File: config.mk
export PLATFORM = asap7
export DESIGN_NAME = palette_arbiter
export DESIGN_NICKNAME = d
export VERILOG_FILES = /design/src/rtl/palette_arbiter.sv
export SDC_FILE = /design/constraint.sdc
export NUM_CORES = 1
export LEC_CHECK = 0
export BUFFER_PORTS_ARGS = -buffer_cell BUFx2_ASAP7_75t_R
export CORE_ASPECT_RATIO = 0.6
export CORE_MARGIN = 1
export CORE_UTILIZATION = 45
export CORNER = BC
export DETAILED_ROUTE_END_ITERATION = 16
export HOLD_SLACK_MARGIN = 8.0
export PLACE_DENSITY = 0.77
export SYNTH_ARGS = -nofsm -noshare
export SYNTH_HDL_FRONTEND = slang
export SYNTH_SLANG_ARGS = --single-unit
File: constraint.sdc
# times in ps, capacitances in fF
create_clock -name clock -period 170 [get_ports clock]
set_clock_uncertainty 20 [all_clocks]
set_input_delay 34 -clock clock [delete_from_list [all_inputs] [get_ports clock]]
set_output_delay 34 -clock clock [all_outputs]
set_load 2 [all_outputs]
File: src/rtl/palette_arbiter.sv
// palette_arbiter
// Shares a single-port palette RAM between the display read path (fixed
// latency, never stalled) and a host read/write port. The host is only
// granted cycles the display leaves free. Every RAM access pushes an owner
// tag into a shift register; when the tag reaches the tail, the RAM data is
// routed to the owner.
module palette_arbiter #(
  parameter int ADDR_W          = 8,
  parameter int DATA_W          = 24,
  parameter int RAM_LATENCY     = 2,
  parameter bit HOST_IN_VISIBLE = 1'b0
) (
  input  logic              clock,
  input  logic              reset,
  input  logic              visible_region,
  input  logic              pix_valid,
  input  logic [ADDR_W-1:0] pix_addr,
  output logic [DATA_W-1:0] pix_data,
  output logic              pix_data_valid,
  input  logic              host_req,
  input  logic              host_we,
  input  logic [ADDR_W-1:0] host_addr,
  input  logic [DATA_W-1:0] host_wdata,
  output logic              host_ack,
  output logic [DATA_W-1:0] host_rdata,
  output logic [ADDR_W-1:0] ram_addr,
  output logic [DATA_W-1:0] ram_wdata,
  output logic              ram_we,
  input  logic [DATA_W-1:0] ram_q
);

  // One slot for the ram_addr register plus one per RAM pipeline stage.
  localparam int DEPTH = 1 + RAM_LATENCY;

  typedef enum logic [1:0] {
    ST_IDLE      = 2'd0,
    ST_WRITE     = 2'd1,
    ST_READ_WAIT = 2'd2,
    ST_COOLDOWN  = 2'd3
  } state_t;

  typedef enum logic [1:0] {
    TAG_NONE = 2'd0,
    TAG_DISP = 2'd1,
    TAG_HOST = 2'd2
  } tag_t;

  state_t state_r;
  state_t state_next_s;
  tag_t   tag_r [DEPTH];
  tag_t   tag_in_s;
  tag_t   tail_s;
  logic   grant_s;
  logic   host_wr_s;
  logic   host_rd_s;

  assign tail_s = tag_r[DEPTH-1];

  // Grant decision, owner tag for this cycle's access, and host FSM next state.
  always_comb begin
    grant_s      = 1'b0;
    host_wr_s    = 1'b0;
    host_rd_s    = 1'b0;
    tag_in_s     = TAG_NONE;
    state_next_s = state_r;

    // The display always wins; the host only gets free IDLE cycles.
    if (state_r == ST_IDLE) begin
      grant_s = host_req && !pix_valid && (HOST_IN_VISIBLE || !visible_region);
    end else begin
      grant_s = 1'b0;
    end
    host_wr_s = grant_s && host_we;
    host_rd_s = grant_s && !host_we;

    if (host_rd_s) begin
      tag_in_s = TAG_HOST;
    end else if (pix_valid) begin
      tag_in_s = TAG_DISP;
    end else begin
      tag_in_s = TAG_NONE;
    end

    case (state_r)
      ST_IDLE: begin
        if (host_wr_s) begin
          state_next_s = ST_WRITE;
        end else if (host_rd_s) begin
          state_next_s = ST_READ_WAIT;
        end else begin
          state_next_s = ST_IDLE;
        end
      end
      ST_WRITE: state_next_s = ST_COOLDOWN;
      // host_ack is already high in this cycle, so the read is finished.
      ST_READ_WAIT: begin
        if (host_ack) begin
          state_next_s = ST_COOLDOWN;
        end else begin
          state_next_s = ST_READ_WAIT;
        end
      end
      ST_COOLDOWN: state_next_s = ST_IDLE;
      default:     state_next_s = ST_IDLE;
    endcase
  end

  // Host FSM state register.
  always_ff @(posedge clock) begin
    if (reset) begin
      state_r <= ST_IDLE;
    end else begin
      state_r <= state_next_s;
    end
  end

  // Owner tag pipeline; reset drops anything in flight.
  always_ff @(posedge clock) begin
    if (reset) begin
      for (int i = 0; i < DEPTH; i++) begin
        tag_r[i] <= TAG_NONE;
      end
    end else begin
      tag_r[0] <= tag_in_s;
      for (int i = 1; i < DEPTH; i++) begin
        tag_r[i] <= tag_r[i-1];
      end
    end
  end

  // RAM command register: a host grant or a display read, otherwise idle with the address held.
  always_ff @(posedge clock) begin
    if (reset) begin
      ram_addr  <= {ADDR_W{1'b0}};
      ram_wdata <= {DATA_W{1'b0}};
      ram_we    <= 1'b0;
    end else if (grant_s) begin
      ram_addr  <= host_addr;
      ram_wdata <= host_wdata;
      ram_we    <= host_we;
    end else if (pix_valid) begin
      ram_addr  <= pix_addr;
      ram_wdata <= ram_wdata;
      ram_we    <= 1'b0;
    end else begin
      ram_addr  <= ram_addr;
      ram_wdata <= ram_wdata;
      ram_we    <= 1'b0;
    end
  end

  // Deliver RAM data to the owner named by the tail tag.
  always_ff @(posedge clock) begin
    if (reset) begin
      pix_data       <= {DATA_W{1'b0}};
      pix_data_valid <= 1'b0;
      host_rdata     <= {DATA_W{1'b0}};
      host_ack       <= 1'b0;
    end else begin
      pix_data_valid <= (tail_s == TAG_DISP);
      host_ack       <= host_wr_s || (tail_s == TAG_HOST);
      if (tail_s == TAG_DISP) begin
        pix_data <= ram_q;
      end else begin
        pix_data <= pix_data;
      end
      if (tail_s == TAG_HOST) begin
        host_rdata <= ram_q;
      end else begin
        host_rdata <= host_rdata;
      end
    end
  end

endmodule

# Word level (Yosys, flattened, before mapping)
# Memory sizes are Yosys's and may differ from the RTL's.
# Index checks and enable logic that the tools add are counted.
# classes
eq_ne,5
muxes,15
n_bitwise,4
n_reduce_logical,11
# op_table
cell,n
2-to-1 mux 8 bit,2
2-to-1 mux 2 bit,6
case mux 2 bit (4 select lines),1
"equality test 2 bit, second input constant",3
2-to-1 mux 1 bit,6
"equality test 2 x 1 -> 1 bit, second input constant",2
logical AND 1 bit,4
logical NOT 1 bit,3
OR 1 bit,3
logical NOT 2 bit,1
nonzero test 2 bit,1
OR reduction 2 bit,1
logical OR 1 bit,1
NOT 1 bit,1
# totals
reg_bits,85
ram_bits,6
memories,1
# mem_list
memory,words,word_bits,read_ports,rd_clocked_by_memory_dff,wr,line_no,source
tag_r,3,2,3,0,3,50,tag_t tag_r [DEPTH];

# Longest topological paths before layout
# Gate-level depths: netlist of run 1.
# depth
ltp_word,8
mapped_depth,5
mapped_depth_nobuf,3

# Worst setup path after synthesis of run 1
# No wires, ideal clock.
# synth_timing
path_type,reg2reg
start,register state_r[0]
end,register ram_addr[2]
arrival_time_ps,146.1
t_required_ps,134.7
path_slack_ps,-11.3
path_stages_with_launch,6
path_buffers,2
cell_sequence,DFFHQNx1 AND3x1 BUFx6f AND3x2 BUFx6f AO221x2
# synth_via
elab_chain_cells,3
word_cells_on_any_way,4
# synth_rtl
item,line_no,source
start: declaration,48,state_t state_r;
start signal: assignment,113,state_r <= state_next_s;
logical NOT 2 bit (*),68,if (state_r == ST_IDLE) begin
2-to-1 mux 1 bit (*),68,
2-to-1 mux 8 bit / nonzero test 2 bit (equally long branches),-,
end signal: assignment,134,ram_addr <= {ADDR_W{1'b0}};
end signal: assignment,138,ram_addr <= host_addr;
end signal: assignment,142,ram_addr <= pix_addr;
end: declaration,26,"output logic [ADDR_W-1:0] ram_addr,"
# Mark *: on every way between the ends. The rest lies on a longest branch, timed or not.
# A chain may end at the register's enable or synchronous reset.

# Final worst setup path of run 1
# Same ends and word-level chain as after synthesis.

==> metrics.cfg, run 1 <==
[status]
outcome = finished clean

[setup_path]
r2r_slack_ps = 3
path_delay_family = simple AND/OR/NAND/NOR gates
path_class = flip-flop to flip-flop
slowest_stage = DFFHQNx1
crit_path_max_incr_delay_ps = 42
rr_endpoint = ram_addr[2]
arrival_ps = 188
cp_cell_sequence = AND3x1 -> AND3x4 -> AO221x2 -> BUFx2
timing.rr.start = state_r[0]
cp_max_fo = 11
worst-r2r-cell-count = 4
crit_buf_inv = 1
cp-start-kind = flip-flop
cp_data_required_time_ps = 191
end_kind = flip-flop

[power_and_ir_drop]
switchingPower_mw = 0.405
power_density_nw_per_um2 = 23300
peakVddDrop_mv = 10.0
total_power_mw = 1.80
switching_share = 0.225
leakage_nw = 51.1
p_comb_frac = 0.164
internal_power_mw = 1.39
seq_power_share = 0.474
p_clk_frac = 0.362

[route]
dr.pass1.iters = 6
routedWlPerCell_um = 1.82
vias = 4788
avgViaCountPerCell = 6.44
antenna_left = 0
dr_wl_m3_um = 651
routed.top_layer = M5
wl_m2_um = 481
route.m4.wl_um = 137
drtIter0Drc = 139
routed_wl_mm = 1.35
drc = 0

[floorplanning]
num_rows = 30
die_area_sq_um = 163
die_y_um = 10.3
fp.coreArea_sq_um = 112
initial_core_util = 0.463
ios = 153
die_w_um = 15.8

[clock_network]
insertion_delay_ps = 47
cts_buffers = 9
cts-htree-levels = 3
cts.sinks = 91
clockBufferDepth = 2
cts-root-buf = BUFx4
path_clk_slew_ps = 19
cts_tree = built

[placed_design]
routabilityCongestion = 0.537
port_buffers = 152
dp.cells = 587
placed_area_sq_um = 64.0
place_hpwl_um = 869

[timing]
tightest_slew_ps = 66.9
fin_crit_sh = 0.983
setup_viol = 0
hold_viol_final = 0
min_period_ps = 167
maxSlewHeadroom = 0.791
fmax_mhz = 5990
slew_viol_final = 0
fin_setup_tns_ps = 0
grt_setup_unrepaired = yes

[synthesis]
synth_nets = 458
yosysSeqAreaShare = 0.513
ys_top_cells_by_area = DFFHQNx1 (51%), OA211x2 (16%), OR3x1 (8.1%)
synth_comb_area_leader = compound AO/OA/AOI/OAI gates
synth.distinct_cells = 20
synthAdderAreaFrac = 0
synth-simple-area-share = 0.117
synth_top_area_share = 0.513
synth-compound-area-share = 0.243
syn_inst = 388
ys_ff_latch = 91
syn_area_per_cell_sq_um = 0.133
ys.warnings.count = 2
synthXorXnorAreaFrac = 0.00310
yosysTopAreaCell = DFFHQNx1
syn_area_sq_um = 51.7

[min_path]
hold_start = host_wdata[2]
holdCritPathClass = primary input to flip-flop
min_to = ram_wdata[2]
hold_depth = 4

[global_route]
track_usage = 0.0984
grt_pass1_vias = 4648
grt_pass1_wl_mm = 2.12
grt_max_degree = 50
grt_remaining_overflow = 0

[finish]
area_delta_synth_final_pct = 49.5
fin_util = 0.693
nets = 749
instances_no_fill = 743
design_area_sq_um = 77.3
fillers = 535
drive_above_1_share = 0.612
num_antenna_cells = 0

[flow_run]
drv_cap = 0

==> Yosys cell counts, drive strengths merged <==
master	number
AND3	7
AND2	5
AO222	6
INV	89
OR3	48
OA21	1
AO221	2
NAND2	2
OA31	2
BUF	30
AO22	1
AO21	24
OA211	72
NOR2	7
DFFHQN	91
XOR2	1
==> placed cells by master (no fill, tap or decap) <==
cell	instances
BUFx2	261
DFFHQNx1	91
INVx1	86
OA211x2	72
OR3x1	48
BUFx3	44
AO21x1	24
BUFx4	9
NOR2x1	7
BUFx6f	7
AND3x1	6
AO222x2	6
AND2x2	5
INVx2	3
BUFx24	3
NAND2x1	2
OA31x2	2
AO221x2	2
AND3x4	1
XOR2x2	1
AO22x1	1
OA21x2	1
INVx3	1
==> power groups by stage <==
stage | Clock, mW | Sequential, mW | Combinational (mW)
finish | 0.651 | 0.852 | 0.294
global placement | 0 | 0.883 | 0.213
detailed placement | 0 | 0.883 | 0.215
CTS | 0.658 | 0.852 | 0.277
global route | 0.675 | 0.852 | 0.306
floorplan | 0 | 0.884 | 0.133
==> sequential cells by signal, indices dropped and copies added (netlist names) <==
signal	flops
ram_we	1
pix_data_valid	1
ram_addr	8
ram_wdata	24
pix_data	24
state_r	2
host_rdata	24
host_ack	1
tag_r	6
==> worst register-to-register path: cells and delay by family, from the launching register on <==
kind,cells,stage delay [ps]
and+or+nand+nor,2,59
DFF,1,42
AOI/OAI and AO/OA,1,26
buffers and inverters,1,13
==> stage by stage <==
stage	setup slack (ps)	hold WS [ps]
finish	2.95	9.99
global route	-2.56	7.99
CTS	2.41	7.23
detailed placement	-1.91	13.4
global placement	0.0996	13.1
floorplan	-7.75	12.6
==> worst max path at each step <==
stage,start,to,slack [ps],cells past startpoint
CTS,pix_data[21],pix_data[21],2,2
global placement,host_req,ram_wdata[18],0.1,5
global route,host_rdata[8],host_rdata[8],-3,2
detailed placement,host_req,ram_wdata[20],-2,5
finish,state_r[0],ram_addr[2],3,4
floorplan,state_r[0],ram_addr[2],-8,5
==> logic make-up after synthesis <==
logic type      Yosys count
compound gates          108
xor+xnor                  1
buf+inv                 119
flops                    91
simple gates             69
==> repair_timing <==
item | in CTS | in global routing
gates resized for setup | 0 | 32
hold buffers | 121 | 18
endpoints found under the setup margin | 0 | 33
endpoints found under the hold margin | 90 | 18
setup buffers | 0 | 2
==> final cells by class <==
| cell class | count | area [sq um] | share of cell area |
|---|---|---|---|
| clock buffer | 14 | 2.38 | 0.0308 |
| clock inverter | 1 | 0.0729 | 0.000943 |
| inverter | 89 | 3.94 | 0.0509 |
| multi-input combinational | 178 | 18.9 | 0.244 |
| sequential | 91 | 26.5 | 0.343 |
| tap | 60 | 1.75 | 0.0226 |
| timing repair buffer | 310 | 23.8 | 0.307 |
==> per-layer routing <==
layer	GRT usage	up-vias
M1	-	1889
M2	0.210	2450
M3	0.189	341
M4	0.0386	108
M5	0.0451	0
M6	0	0
M7	0	-
(Power assumes the default switching activity.)
==> inputs of run 2 (changes only) <==
REMOVE_ABC_BUFFERS = 1   (was default)
SKIP_LAST_GASP = 1   (was default)
==> run 2 against run 1 <==
Non-clock buffer count is 20 higher. Clock power down 10%. First-iteration DRC count decreased by 19%. Design area grew 1.6%. Global-route usage about the same. Die area did not move. Power shrank 3.2%. Fmax shrank 0.41%. Worst hold slack better by 0.19 ps. Largest cell class unchanged.
==> metrics.cfg, run 2 (same netlist as run 1, synthesis figures left out) <==
[status]
outcome = finished clean

[power_and_ir_drop]
switching_share = 0.235  ; +0.00954
p_comb_frac = 0.175  ; +0.011
leakage_nw = 52.2  ; +2.1%
seq_power_share = 0.490  ; +0.016
switchingPower_mw = 0.409  ; +0.91%
p_clk_frac = 0.335  ; -0.027
peakVddDrop_mv = 6.71  ; -33%
internal_power_mw = 1.33  ; -4.4%
power_density_nw_per_um2 = 22200  ; -4.8%

[flow_run]
drv_cap = 0  ; unchanged

[placed_design]
routabilityCongestion = 0.569  ; +6.0%
port_buffers = 152  ; unchanged
placed_area_sq_um = 64.4  ; +0.61%
dp.cells = 592  ; +0.85%
place_hpwl_um = 894  ; +2.8%

[global_route]
track_usage = 0.0980  ; -0.000400
grt_pass1_wl_mm = 2.10  ; -1.1%
grt_max_degree = 47  ; -6.0%
grt_remaining_overflow = 0  ; unchanged
grt_pass1_vias = 4589  ; -1.3%

[min_path]
min_to = ram_wdata[8]
holdCritPathClass = primary input to flip-flop
hold_depth = 4  ; unchanged
hold_start = host_wdata[8]

[timing]
slew_viol_final = 0  ; unchanged
fin_crit_sh = 0.987  ; +0.00404
min_period_ps = 168  ; +0.687 ps
setup_viol = 0  ; unchanged
fin_setup_tns_ps = 0  ; unchanged
tightest_slew_ps = 49.6  ; -17.2 ps
maxSlewHeadroom = 0.845  ; +0.0538
grt_setup_unrepaired = yes
fmax_mhz = 5960  ; -0.41%
hold_viol_final = 0  ; unchanged

[finish]
drive_above_1_share = 0.623  ; +0.0110
layout_common_cells = BUFx2 (268), DFFHQNx1 (91), INVx1 (86), OA211x2 (72), BUFx3 (55)
reg_top3 = host_rdata: 24 flops, pix_data: 24 flops, ram_wdata: 24 flops
nets = 769  ; +2.7%
area_delta_synth_final_pct = 52.0
design_area_sq_um = 78.5  ; +1.6%
final_common_cell = BUFx2
instances_no_fill = 763  ; +2.7%
num_antenna_cells = 0  ; unchanged

[floorplanning]
initial_core_util = 0.463  ; unchanged
die_area_sq_um = 163  ; unchanged
die_y_um = 10.3  ; unchanged
fp.coreArea_sq_um = 112  ; unchanged
die_w_um = 15.8  ; unchanged
num_rows = 30  ; unchanged
ios = 153  ; unchanged

[clock_network]
cts.sinks = 91  ; unchanged
insertion_delay_ps = 47  ; about the same
cts_tree = built
cts-root-buf = BUFx4
cts-htree-levels = 3  ; unchanged
path_clk_slew_ps = 20  ; about the same
cts_buffers = 9  ; unchanged
clockBufferDepth = 2  ; unchanged

[setup_path]
path_class = flip-flop to output port
slowest_stage = DFFHQNx1
end_kind = output port
cp-start-kind = flip-flop
cp_cell_sequence = INVx1 -> BUFx2
crit_path_max_incr_delay_ps = 39  ; -4 ps
cp_max_fo = 2  ; -9
worst-r2r-cell-count = 4  ; unchanged
cp_data_required_time_ps = 116  ; -75 ps
rr_endpoint = ram_wdata[4]
arrival_ps = 114  ; -74 ps
timing.rr.start = state_r[1]
r2r_slack_ps = 3  ; about the same

[route]
dr_wl_m3_um = 640  ; -1.7%
antenna_left = 0  ; unchanged
route.m4.wl_um = 193  ; +41%
avgViaCountPerCell = 6.56  ; +1.9%
drtIter0Drc = 112  ; -19%
vias = 5009  ; +4.6%
routedWlPerCell_um = 1.85  ; +1.7%
drc = 0  ; unchanged
wl_m2_um = 507  ; +5.4%
routed_wl_mm = 1.41  ; +4.4%
dr.pass1.iters = 3  ; -3

[run 2: cell count changes in the layout (fill, tap and decap cells not counted), sizes merged]
cell  change
BUF      +19
INV       +1
[run 2: repair_timing]
action                                  4_1_cts  5_1_grt
resized for setup                             0       34
hold buffers                                122       27
setup buffers                                 0        7
endpoints found under the setup margin        0       34
endpoints found under the hold margin        90       21
[run 2: metrics by stage]
stage / setup slack [ps] / hold WS [ps] / total power, mW / utilization
floorplan: -72.9 / 9.21 / 1.00 / -
detailed placement: -1.73 / 13.1 / 1.10 / 0.578
global placement: 0.0540 / 12.8 / 1.10 / 0.578
finish: 2.26 / 10.2 / 1.74 / 0.704
CTS: 1.53 / 4.27 / 1.72 / 0.677
global route: -1.94 / 8.34 / 1.78 / 0.704
[run 2: worst max-delay path by stage]
stage | from | slack, ps | end | cells after the start
2_1_floorplan | state_r[0] | -73 | ram_wdata[0] | 3
3_3_place_gp | host_req | 0.05 | ram_wdata[4] | 5
3_5_place_dp | host_req | -2 | ram_wdata[4] | 5
4_1_cts | pix_data[19] | 2 | pix_data[19] | 2
5_1_grt | host_rdata[20] | -2 | host_rdata[20] | 2
6_report | pix_data[7] | 2 | pix_data[7] | 2
[run 2: power by group through the flow]
stage               clock network (mW)  logic, mW  registers, mW
finish                           0.583      0.305          0.852
global route                     0.607      0.316          0.853
global placement                     0      0.213          0.883
CTS                              0.590      0.276          0.852
floorplan                            0      0.116          0.885
detailed placement                   0      0.215          0.884
[run 2: cell type report]
cell class / count / area [sq um]
inverter: 89 / 3.94
clock inverter: 2 / 0.146
clock buffer: 13 / 1.98
timing repair buffer: 330 / 25.4
tap: 60 / 1.75
fill: 532 / 33.0
multi-input combinational: 178 / 18.7
sequential: 91 / 26.5
[run 2: worst max-delay path: cells and delay by family (launching register included)]
family | cells | cell delay [ps]
DFF | 1 | 39
buffers and inverters | 2 | 27
[run 2: per-layer routing]
metal / up-vias / share of wire / global-route usage
M1: 1929 / - / -
M2: 2588 / 0.36 / 0.220
M3: 403 / 0.45 / 0.179
M4: 89 / 0.14 / 0.0479
M5: 0 / 0.052 / 0.0353
M6: 0 / 0 / 0
M7: - / 0 / 0
